===== config.mk =====
export PLATFORM = asap7
export DESIGN_NAME = muldiv_unit
export DESIGN_NICKNAME = d
export VERILOG_FILES = /design/src/rtl/muldiv_unit.sv
export SDC_FILE = /design/constraint.sdc
export NUM_CORES = 1
export LEC_CHECK = 0
export CORE_ASPECT_RATIO = 1.5
export CORE_MARGIN = 2.5
export CORE_UTILIZATION = 35
export CORNER = TC
export DETAILED_ROUTE_END_ITERATION = 12
export DONT_BUFFER_PORTS = 1
export MAX_ROUTING_LAYER = M5
export PLACE_DENSITY = 0.49
export RECOVER_POWER = 50
export SLEW_MARGIN = 25
export SYNTH_ARGS = -nofsm -noshare
export SYNTH_HDL_FRONTEND = slang
export SYNTH_SLANG_ARGS = --single-unit
export TNS_END_PERCENT = 100

===== constraint.sdc =====
# times in ps, capacitances in fF
create_clock -name clk -period 975 [get_ports clk]
set_input_delay 97.5 -clock clk [delete_from_list [all_inputs] [get_ports clk]]
set_output_delay 97.5 -clock clk [all_outputs]
set_load 1 [all_outputs]

===== src/rtl/muldiv_unit.sv =====
// Iterative RV32M/RV64M multiply/divide unit: radix-2 shift-add multiply and
// restoring divide, one result bit per cycle, with start/busy/valid and kill.
module muldiv_unit #(
  parameter int XLEN = 32,
  parameter int CNTW = $clog2(XLEN) + 1
) (
  input  logic            clk,
  input  logic            rst_n,
  input  logic            start,
  input  logic [2:0]      funct3,
  input  logic [XLEN-1:0] rs1,
  input  logic [XLEN-1:0] rs2,
  input  logic            kill,
  output logic            busy,
  output logic            valid,
  output logic [XLEN-1:0] result
);

  // state | meaning
  // IDLE  | waiting for start; operands sampled here
  // CALC  | one shift-add / restoring-subtract iteration per edge
  // FIX   | sign correction, half/quotient/remainder select, result registered
  // DONE  | valid strobe cycle; returns to IDLE
  typedef enum logic [1:0] {IDLE, CALC, FIX, DONE} state_t;

  localparam logic [CNTW-1:0] LAST_ITER = CNTW'(XLEN - 1);
  localparam logic [XLEN-1:0] INT_MIN   = {1'b1, {(XLEN-1){1'b0}}};

  state_t              state_q, state_d;
  logic [2:0]          op_q;
  logic                neg_q;
  logic [XLEN-1:0]     b_q;
  logic [2*XLEN-1:0]   acc_q;
  logic [CNTW-1:0]     cnt_q;

  logic                accept;
  logic                signed1, signed2, neg1, neg2;
  logic [XLEN-1:0]     mag1, mag2;
  logic                div_zero, div_ovf, special;
  logic                neg_load;

  logic [XLEN:0]       mul_sum;
  logic [2*XLEN-1:0]   mul_next;
  logic [XLEN:0]       rem_sh, div_diff;
  logic [2*XLEN-1:0]   div_next;

  logic [2*XLEN-1:0]   prod;
  logic [XLEN-1:0]     quo_rem, div_res, fix_val;

  assign accept  = (state_q == IDLE) && start && !kill;

  // funct3: 001 MULH, 010 MULHSU, 100 DIV, 110 REM treat rs1 as signed
  assign signed1 = (funct3 == 3'b001) || (funct3 == 3'b010) ||
                   (funct3 == 3'b100) || (funct3 == 3'b110);
  assign signed2 = (funct3 == 3'b001) || (funct3 == 3'b100) || (funct3 == 3'b110);
  assign neg1    = signed1 && rs1[XLEN-1];
  assign neg2    = signed2 && rs2[XLEN-1];
  assign mag1    = neg1 ? -rs1 : rs1;
  assign mag2    = neg2 ? -rs2 : rs2;

  assign div_zero = funct3[2] && (rs2 == '0);
  assign div_ovf  = funct3[2] && !funct3[0] && (rs1 == INT_MIN) && (rs2 == '1);
  assign special  = div_zero || div_ovf;

  // Remainder follows the dividend; product and quotient follow the sign product.
  assign neg_load = (funct3[2] && funct3[1]) ? neg1 : (neg1 ^ neg2);

  // Multiply: acc = {partial product, remaining multiplier bits}, shifted right.
  assign mul_sum  = {1'b0, acc_q[2*XLEN-1:XLEN]} + {1'b0, (acc_q[0] ? b_q : {XLEN{1'b0}})};
  assign mul_next = {mul_sum, acc_q[XLEN-1:1]};

  // Divide: acc = {partial remainder, dividend/quotient bits}, shifted left.
  assign rem_sh   = acc_q[2*XLEN-1:XLEN-1];
  assign div_diff = rem_sh - {1'b0, b_q};
  assign div_next = div_diff[XLEN] ? {rem_sh[XLEN-1:0], acc_q[XLEN-2:0], 1'b0}
                                   : {div_diff[XLEN-1:0], acc_q[XLEN-2:0], 1'b1};

  assign prod    = neg_q ? -acc_q : acc_q;
  assign quo_rem = op_q[1] ? acc_q[2*XLEN-1:XLEN] : acc_q[XLEN-1:0];
  assign div_res = neg_q ? -quo_rem : quo_rem;
  assign fix_val = op_q[2] ? div_res :
                   (op_q[1:0] == 2'b00) ? prod[XLEN-1:0] : prod[2*XLEN-1:XLEN];

  always_ff @(posedge clk or negedge rst_n) begin
    if (!rst_n) state_q <= IDLE;
    else        state_q <= state_d;
  end

  always_comb begin
    state_d = state_q;
    case (state_q)
      IDLE: if (accept) state_d = special ? FIX : CALC;
      CALC: begin
        if (kill)                    state_d = IDLE;
        else if (cnt_q == LAST_ITER) state_d = FIX;
      end
      FIX:  state_d = kill ? IDLE : DONE;
      DONE: state_d = IDLE;
      default: state_d = IDLE;
    endcase
  end

  assign busy = (state_q != IDLE);

  always_ff @(posedge clk or negedge rst_n) begin
    if (!rst_n) begin
      op_q   <= '0;
      neg_q  <= 1'b0;
      b_q    <= '0;
      acc_q  <= '0;
      cnt_q  <= '0;
      valid  <= 1'b0;
      result <= '0;
    end else begin
      valid <= (state_q == FIX) && !kill;
      case (state_q)
        IDLE: begin
          if (accept) begin
            op_q  <= funct3;
            cnt_q <= '0;
            // Special cases preload acc so FIX yields the mandated values unchanged.
            if (div_zero) begin
              neg_q <= 1'b0;
              b_q   <= rs2;
              acc_q <= {rs1, {XLEN{1'b1}}};
            end else if (div_ovf) begin
              neg_q <= 1'b0;
              b_q   <= rs2;
              acc_q <= {{XLEN{1'b0}}, rs1};
            end else if (funct3[2]) begin
              neg_q <= neg_load;
              b_q   <= mag2;
              acc_q <= {{XLEN{1'b0}}, mag1};
            end else begin
              neg_q <= neg_load;
              b_q   <= mag1;
              acc_q <= {{XLEN{1'b0}}, mag2};
            end
          end
        end
        CALC: begin
          if (!kill) begin
            acc_q <= op_q[2] ? div_next : mul_next;
            cnt_q <= cnt_q + CNTW'(1);
          end
        end
        FIX: begin
          if (!kill) result <= fix_val;
        end
        default: ;
      endcase
    end
  end

endmodule


==> reports/results.ini, run 1 <==
[clock_tree]
hold_buffers = 0
clock_latency_ps = 88
clk_pin_slew_ps = 15
cts_buffers = 17
cts_setup_buffers = 0
tritoncts = built
cts-resized-gates = 0
htreeDepth = 4
cts-root-buf = BUFx8
clkSinkCount = 141
clock_path_buffers = 2

[global_route]
grt-ovfl-total = 0
grt_pass1_wl_mm = 14.2
grt_usage = 0.137
grt_max_degree = 101
grt_pass1_vias = 20511

[synth]
synth-seq-cells = 141
yosysSeqAreaShare = 0.186
yosys_warnings = 1
synthDistinctLibCells = 45
synthFlopType = DFFASRHQNx1
syn_area_um2 = 288
syn_inst = 2427
syn_avg_cell_area_um2 = 0.119
ys_async_sr_fraction = 1.00

[run]
drv_cap = 0

[setup_path]
setup.worst_path.start = acc_q[0]
cp-endpoint = acc_q[53]
ff2ff_path_depth = 14
cp-end-kind = flip-flop
worstSetupPathType = flip-flop to flip-flop
critPathRequiredTime_ps = 1032
cp_max_fo = 93
setup.reg_to_reg.worst_slack_ps = 326
start_kind = flip-flop
timing.rr.end = acc_q[53]
cp.arrival_ps = 706
r2r-start = acc_q[0]

[finish]
fillCellCount = 4046
fin_nets = 2478
post-route-util = 0.366
n_antenna_cell = 0
layout.cells.most_common_list = AO21x1, XNOR2x2, AND2x2
drive_gt1_frac = 0.377
final_area_um2 = 297
final_common_cell = AO21x1
syn_to_final_growth_pct = 3.26

[sta]
setup-tns-final_ps = 0
relSlewSlack = -0.106
tightest_slew_ps = 354
setup_slack_ps = 326
clock.fmax_mhz = 1540
hold_viol = 0
slew_viol_final = 58
finalSetupViolCount = 0
fin_skew_ps = 11.8
rsz0062_at_grt = false
post-route-min-period_ps = 649
finalCritPeriodShare = 0.666

[placement]
post-place-ws_ps = 359
dpl.hpwl_mm = 7.83
io_buffers = 0
gp_congestion = 0.672
dpl_cell_area_um2 = 289

[pwr]
power.leakage_nw = 227
power_w = 0.00269
ir_drop_uv = 2190
p_per_area_mw_per_mm2 = 9060

[outcome]
status = complete, but fails checks
violations = max-slew violations

[floorplan]
die_area_mm2 = 0.00114
die_w_um = 28.4
core_area_um2 = 813
io_pins = 105
die_h_um = 40.1
start_util = 0.354
row_count = 129

[drt]
antenna_left = 0
drt_iter0_markers = 638
wl_m3_mm = 5.66
wl_m2_mm = 3.61
wl_m4_um = 815
wl_per_cell_um = 3.84
first_pass_iters = 5
drcViolationCount = 0
num_vias = 23837
routed_wl_mm = 10.3
routed_via_density = 8.91

[min_path]
hp-class = input pin to flip-flop

==> where the power goes <==
part | total [W] | switching [W] | internal [W] | leakage [nW]
clock network | 0.000234 | 0.0000982 | 0.000136 | 11.1
registers | 0.000486 | 0.000200 | 0.000286 | 24.7
logic | 0.00197 | 0.000939 | 0.00103 | 191
==> worst min path at each step <==
| stage | from | endpoint | cells after the start |
|---|---|---|---|
| after global placement | result[2] | result[2] | 1 |
| final | funct3[0] | op_q[0] | 1 |
| after detailed placement | result[2] | result[2] | 1 |
| after global routing | funct3[0] | op_q[0] | 1 |
| after CTS | funct3[0] | op_q[0] | 1 |
| after floorplan | result[2] | result[2] | 1 |
==> cells by family (layout without fill, tap and decap cells) <==
logic type,Yosys count,in the layout,share of synthesized area
AND/OR/NAND/NOR,814,814,0.256
AO/OA/AOI/OAI,793,793,0.303
buffers and inverters,349,200,0.0751
XOR/XNOR,290,290,0.162
flip-flops,141,141,0.186
adder cells (fa/ha/maj),39,39,0.0183
other,1,141,0.000152
==> synthesized netlist by cell type (42+ instances only) <==
cell type / n / area share
NAND2x1: 97 / 0.029
AND4x1: 48 / 0.017
OR3x1: 105 / 0.032
AND2x2: 221 / 0.067
OA211x2: 64 / 0.026
DFFASRHQNx1: 141 / 0.19
OAI21x1: 53 / 0.021
AO21x1: 322 / 0.098
AOI21x1: 42 / 0.017
XNOR2x2: 257 / 0.14
AND3x1: 117 / 0.036
OR2x2: 58 / 0.018
NOR2x1: 92 / 0.028
BUFx2: 212 / 0.054
OA21x2: 140 / 0.050
INVx1: 135 / 0.021
==> worst max-delay path, cell delays in order, from the launching register on <==
cell and delay, ps:
DFFASRHQNx1 98, BUFx6f 53, OR3x1 60, FAx1 36
INVx1 31, OR4x1 42, AND5x1 29, AO21x1 31
AO21x1 31, OA211x2 40, OA21x2 29, XNOR2x2 30
NAND2x1 8, OA211x2 41, OAI22x1 16
==> through the flow <==
stage,instances,hold slack (ps)
4_1_cts,2675,4.39
6_report,2676,14.3
3_5_place_dp,2643,58.0
3_3_place_gp,2643,57.7
5_1_grt,2676,10.3
2_1_floorplan,2567,54.8
==> per-layer routing <==
metal / vias up / share of wire / GRT usage
M6: 0 / 0 / -
M3: 1370 / 0.55 / 0.244
M5: 0 / 0.019 / 0.0203
M4: 106 / 0.079 / 0.0244
M2: 13963 / 0.35 / 0.214
M1: 8398 / - / -
M7: - / 0 / -
==> final cells by class <==
| class | instances | area, um^2 | area share |
|---|---|---|---|
| clock buffers | 20 | 5.86 | 0.0197 |
| multi-input cells | 1936 | 213 | 0.716 |
| clock inverters | 12 | 2.43 | 0.00820 |
| inverters | 135 | 5.96 | 0.0201 |
| well taps | 258 | 7.52 | 0.0253 |
| repair buffers | 33 | 3.08 | 0.0104 |
| tie cells | 141 | 6.17 | 0.0208 |
| flip-flops and latches | 141 | 53.5 | 0.180 |
==> flip-flops by register name (all words and copies together), names as in the netlist <==
register / count
neg_q: 1
valid: 1
b_q: 32
acc_q: 64
state_q: 2
op_q: 3
cnt_q: 6
result: 32
Power figures use the tool's default switching activity.
==> run 2, diff against run 1 <==
--- a/config.mk
+++ b/config.mk
@@ -12,7 +12,7 @@
 export DETAILED_ROUTE_END_ITERATION = 12
 export DONT_BUFFER_PORTS = 1
 export MAX_ROUTING_LAYER = M5
-export PLACE_DENSITY = 0.49
+export PLACE_DENSITY = 0.51
 export RECOVER_POWER = 50
 export SLEW_MARGIN = 25
 export SYNTH_ARGS = -nofsm -noshare
==> constraint.sdc (replaced) <==
# times in ps, capacitances in fF
create_clock -name clk -period 550 [get_ports clk]
set_input_delay 55 -clock clk [delete_from_list [all_inputs] [get_ports clk]]
set_output_delay 55 -clock clk [all_outputs]
set_load 1 [all_outputs]
==> run 2 against run 1 <==
The run now ends clean. Highest routed layer unchanged. Register-to-register slack worse by 300 ps. Clock-buffer cell count down 1. Global-route usage down 0.13 points. Fmax up 24%. Clock skew down 1.2 ps. Clock power up 75%. Utilization up 1.8 points. Cell count up 5.9%. Worst setup slack worse by 300 ps.
==> reports/results.ini, run 2 (same netlist as run 1, synthesis figures left out) <==
[min_path]
hold_end = acc_q[51]
min_path_cells = 2
min-delay-start = rs1[19]
hp-class = input pin to flip-flop

[floorplan]
die_h_um = 40.1
io_pins = 105
row_count = 129
die_area_mm2 = 0.00114
die_w_um = 28.4
start_util = 0.354
core_area_um2 = 813

[setup_path]
setup.reg_to_reg.worst_slack_ps = 26
setup.worst_path.start = acc_q[0]
crit_slowest_cell = DFFASRHQNx1
r2r-start = acc_q[0]
critPathTopFamily = simple AND/OR/NAND/NOR gates
cp_max_fo = 33
slowest_delay_ps = 70
cp_num_buf_inv = 4
cpMostUsedCell = OR3x1
cp.arrival_ps = 586
start_kind = flip-flop
ff2ff_path_depth = 14
worstPathCellList = BUFx3, BUFx12, INVx4, BUFx3, OA21x2, OR3x1, AO22x1, OR3x1, AOI211x1, OR3x1, AND3x1, NOR2x1, XNOR2x2, AO211x2
worstSetupPathType = flip-flop to flip-flop
critPathRequiredTime_ps = 612
timing.rr.end = acc_q[61]
cp-end-kind = flip-flop

[clock_tree]
clock_path_buffers = 2
cts-root-buf = BUFx8
clkSinkCount = 141
htreeDepth = 4
clock_latency_ps = 87
cts_buffers = 17
clk_pin_slew_ps = 15
tritoncts = built

[finish]
regArea_um2 = 53.5
drive_gt1_frac = 0.416
final_area_um2 = 311
multi_input_area_um2 = 213
top_register = acc_q
final_common_cell = AO21x1
syn_to_final_growth_pct = 8.28
fillCellCount = 4184
top_regs = acc_q: 64 flops, b_q: 32 flops, result: 32 flops
layout.cells.most_common_list = AO21x1, XNOR2x2, AND2x2
largest_reg_flops = 64
fin_nets = 2637
n_antenna_cell = 0

[drt]
wl_m4_um = 970
wl_m2_mm = 3.45
routed_via_density = 8.67
drt_iter0_markers = 528
num_vias = 24583
routed_wl_mm = 10.2
wl_m3_mm = 5.41
drcViolationCount = 0
first_pass_iters = 6
antenna_left = 0
wl_per_cell_um = 3.61

[sta]
tightest_slew_ps = 295
slew_viol_final = 0
fin_skew_ps = 10.6
hold_viol = 0
relSlewSlack = 0.0784
post-route-min-period_ps = 524
finalSetupViolCount = 0
rsz0062_at_grt = false
clock.fmax_mhz = 1910
finalCritPeriodShare = 0.953

[placement]
dpl_cell_area_um2 = 300
gp_congestion = 0.675
dpl.hpwl_mm = 8.01
io_buffers = 0

[global_route]
grt-ovfl-total = 0
grt_max_degree = 106
grt_pass1_wl_mm = 14.2
grt_pass1_vias = 21042
grt_usage = 0.136

[outcome]
status = finished, final reports clean

[pwr]
ir_drop_uv = 3050
p_per_area_mw_per_mm2 = 15900
power_w = 0.00494
power.leakage_nw = 248

[run]
drv_cap = 0

## run 2: cell types whose count changed in the layout (fill, tap and decap cells not counted), moves of 2 or more
cell	previous run	this run
INVx6	2	4
BUFx3	26	139
BUFx2	3	39
BUFx16f	16	18
BUFx8	3	1
BUFx6f	4	9
## run 2: final cells by class
cell class | instances | share of cell area
tie cells | 141 | 0.0198
flip-flops and latches | 141 | 0.172
inverters | 135 | 0.0192
clock buffers | 19 | 0.0183
repair buffers | 192 | 0.0569
clock inverters | 13 | 0.00744
multi-input cells | 1936 | 0.683
well taps | 258 | 0.0242
## run 2: worst max path at each step
stage | endpoint | slack [ps] | depth (start not counted)
2_1_floorplan | acc_q[53] | -17 | 18
5_1_grt | acc_q[51] | 14 | 14
3_5_place_dp | b_q[29] | 9 | 12
4_1_cts | acc_q[60] | 0.8 | 13
6_report | acc_q[61] | 26 | 14
3_3_place_gp | b_q[29] | 4 | 12
## run 2: worst reg2reg max path: cells and delay by family, from the launching register on
family	cells	stage delay (ps)
and+or+nand+nor	5	154
AOI/OAI and AO/OA	4	114
buffers and inverters	4	128
xor gates and xnor gates	1	35
DFF	1	70
## run 2: per-layer routing
| layer | global-route usage | share of wire |
|---|---|---|
| M7 | - | 0 |
| M6 | - | 0 |
| M3 | 0.230 | 0.53 |
| M5 | 0.0326 | 0.040 |
| M2 | 0.211 | 0.34 |
| M4 | 0.0281 | 0.095 |
## run 2: what timing repair did
action                                  CTS  global route
hold endpoints to repair                113             1
gates cloned                              0             1
gates resized for setup                   1             6
hold buffers                             36             1
endpoints found under the setup margin    2            15
setup buffers                             0             4
## run 2: where the power goes
part | switching (W) | leakage (nW) | total, W | internal (W)
logic | 0.00187 | 212 | 0.00385 | 0.00198
registers | 0.000176 | 24.7 | 0.000681 | 0.000505
clock network | 0.000172 | 10.9 | 0.000409 | 0.000237
## run 2: stage by stage
step / utilization / setup slack (ps) / hold WS, ps / cells / TNS, ps
finish: 0.383 / 26.1 / 7.13 / 2835 / 0
detailed placement: 0.369 / 9.23 / 57.4 / 2758 / 0
global placement: 0.369 / 4.06 / 57.2 / 2758 / 0
floorplan: - / -17.1 / 33.8 / 2567 / -79.8
CTS: 0.382 / 0.797 / 0.302 / 2826 / 0
global route: 0.383 / 14.5 / 1.82 / 2835 / 0
==> run 3, diff against run 2 <==
--- a/config.mk
+++ b/config.mk
@@ -14,6 +14,7 @@
 export MAX_ROUTING_LAYER = M5
 export PLACE_DENSITY = 0.51
 export RECOVER_POWER = 50
+export SETUP_SLACK_MARGIN = 30.0
 export SLEW_MARGIN = 25
 export SYNTH_ARGS = -nofsm -noshare
 export SYNTH_HDL_FRONTEND = slang
==> constraint.sdc (replaced) <==
# times in ps, capacitances in fF
create_clock -name clk -period 550 [get_ports clk]
set_input_delay 27.5 -clock clk [delete_from_list [all_inputs] [get_ports clk]]
set_output_delay 27.5 -clock clk [all_outputs]
set_load 1 [all_outputs]
==> run 3 against run 2 <==
The flow now finishes with violations (max-capacitance violations, max-slew violations). Worst setup slack better by 0.58 ps. Flip-flop and latch count unchanged. Combinational power up 1%. Die area unchanged. Clock skew down 2.3 ps. Sequential share of layout area down 0.35 points. Critical path depth down 1. Clock power down 2%. Non-clock buffer count up 93. First-iteration DRC count up 0.38%. Global-route usage up 0.40 points. Critical path type unchanged. Critical endpoint unchanged. Highest routed layer unchanged.
==> reports/results.ini, run 3 (same netlist as run 1, synthesis figures left out) <==
[outcome]
status = complete, but fails checks
violations = max-capacitance violations, max-slew violations

[sta]
finalCritPeriodShare = 0.952
finalSetupViolCount = 0
setup_slack_ps = 26.7
relSlewSlack = -0.564
timing.hold.ws_ps = 3.72
rsz0062_at_grt = true
clock.fmax_mhz = 1910
tightest_slew_ps = 500
hold_viol = 0
fin_skew_ps = 8.27
post-route-min-period_ps = 523
slew_viol_final = 99

[finish]
final_common_cell = AO21x1
fillCellCount = 4260
multi_input_area_um2 = 213
syn_to_final_growth_pct = 10.5
top_regs = acc_q: 64 flops, b_q: 32 flops, result: 32 flops
post-route-util = 0.391
regArea_um2 = 53.5
drive_gt1_frac = 0.437
n_antenna_cell = 0
layout.cells.most_common_list = AO21x1, XNOR2x2, AND2x2
largest_reg_flops = 64
top_register = acc_q
fin_nets = 2730

[setup_path]
worstPathCellList = BUFx12, INVx1, BUFx6f, OA21x2, OR3x1, AO22x1, OR3x1, AOI211x1, OR3x1, AND3x1, NOR2x1, XNOR2x2, AO211x2
slowest_delay_ps = 74
cp.arrival_ps = 584
cpMostUsedCell = OR3x1
setup.reg_to_reg.worst_slack_ps = 27
cp-end-kind = flip-flop
start_kind = flip-flop
timing.rr.end = acc_q[61]
r2r-start = acc_q[0]
ff2ff_path_depth = 13
worstSetupPathType = flip-flop to flip-flop
cp_max_fo = 43
cp-endpoint = acc_q[61]
critPathRequiredTime_ps = 611
setup.worst_path.start = acc_q[0]
crit_slowest_cell = DFFASRHQNx1

[run]
drv_cap = 1

[pwr]
ir_drop_uv = 4290
power_w = 0.00499
p_per_area_mw_per_mm2 = 15700
power.leakage_nw = 256

[clock_tree]
clk_pin_slew_ps = 14
clock_latency_ps = 84
tritoncts = built
clkSinkCount = 141
cts-root-buf = BUFx8
htreeDepth = 4
clock_path_buffers = 2
cts_buffers = 17

[floorplan]
start_util = 0.354
core_area_um2 = 813
row_count = 129
die_area_mm2 = 0.00114
io_pins = 105
die_h_um = 40.1
die_w_um = 28.4

[global_route]
grt_usage = 0.140
grt_pass1_vias = 21903
grt-ovfl-total = 0
grt_pass1_wl_mm = 14.7
grt_max_degree = 110

[drt]
routed_wl_mm = 10.5
num_vias = 25159
drt_iter0_markers = 530
routed_via_density = 8.60
antenna_left = 0
first_pass_iters = 4
drcViolationCount = 0
wl_per_cell_um = 3.59

[min_path]
hp-class = input pin to flip-flop

[placement]
io_buffers = 0
dpl.hpwl_mm = 8.09
post-place-ws_ps = 33.6
gp_congestion = 0.687

-- run 3: changes by cell type in the layout (fill, tap and decap cells not counted), sizes merged --
cell | previous run | this run
BUF | 211 | 306
CKINVDC | 4 | 2
INV | 144 | 143
-- run 3: layout make-up --
class,count,area share
repair buffers,285,0.0776
tie cells,141,0.0194
flip-flops and latches,141,0.168
multi-input cells,1936,0.669
inverters,135,0.0188
well taps,258,0.0237
clock inverters,10,0.00436
clock buffers,21,0.0188
-- run 3: worst min-delay path by stage --
| stage | from | to | slack [ps] | cells after the start |
|---|---|---|---|---|
| 2_1_floorplan | rst_n | acc_q[0] | 6 | 0 |
| 3_3_place_gp | rst_n | b_q[20] | 24 | 0 |
| 3_5_place_dp | rst_n | b_q[20] | 10 | 0 |
| 4_1_cts | rs2[11] | b_q[11] | 0.1 | 4 |
| 5_1_grt | rs2[20] | b_q[20] | 1 | 3 |
| 6_report | rs1[21] | b_q[21] | 4 | 3 |
-- run 3: repair_timing --
action | CTS | global route
setup buffers | 0 | 11
hold buffers | 132 | 1
endpoints found under the setup margin | 0 | 14
endpoints found under the hold margin | 224 | 1
gates resized for setup | 0 | 8
-- run 3: layer usage --
| layer | wire length [um] | global-route usage | vias to the layer above |
|---|---|---|---|
| M5 | 204 | 0.0194 | 0 |
| M6 | 0 | - | 0 |
| M7 | 0 | - | - |
| M4 | 915 | 0.0235 | 144 |
| M1 | - | - | 8901 |
| M2 | 3660 | 0.222 | 14606 |
| M3 | 5730 | 0.247 | 1508 |
-- run 3: critical path: cells and delay by family, from the launching register on --
family | cells | cell delay [ps]
XOR/XNOR | 1 | 33
AND/OR/NAND/NOR | 5 | 143
buffers and inverters | 3 | 87
flip-flops | 1 | 74
AO/OA/AOI/OAI | 4 | 121
-- run 3: per-stage QoR --
stage	std cells	area, um^2	TNS [ps]
global route	2927	318	0
floorplan	2567	294	-76.7
detailed placement	2749	299	0
global placement	2745	298	0
finish	2927	318	0
CTS	2912	316	0
-- run 3: where the power goes --
part / total (W) / internal [W] / switching, W
Combinational: 0.00390 / 0.00201 / 0.00189
Sequential: 0.000692 / 0.000506 / 0.000185
Clock: 0.000399 / 0.000238 / 0.000161
Total: 0.00499 / 0.00275 / 0.00223
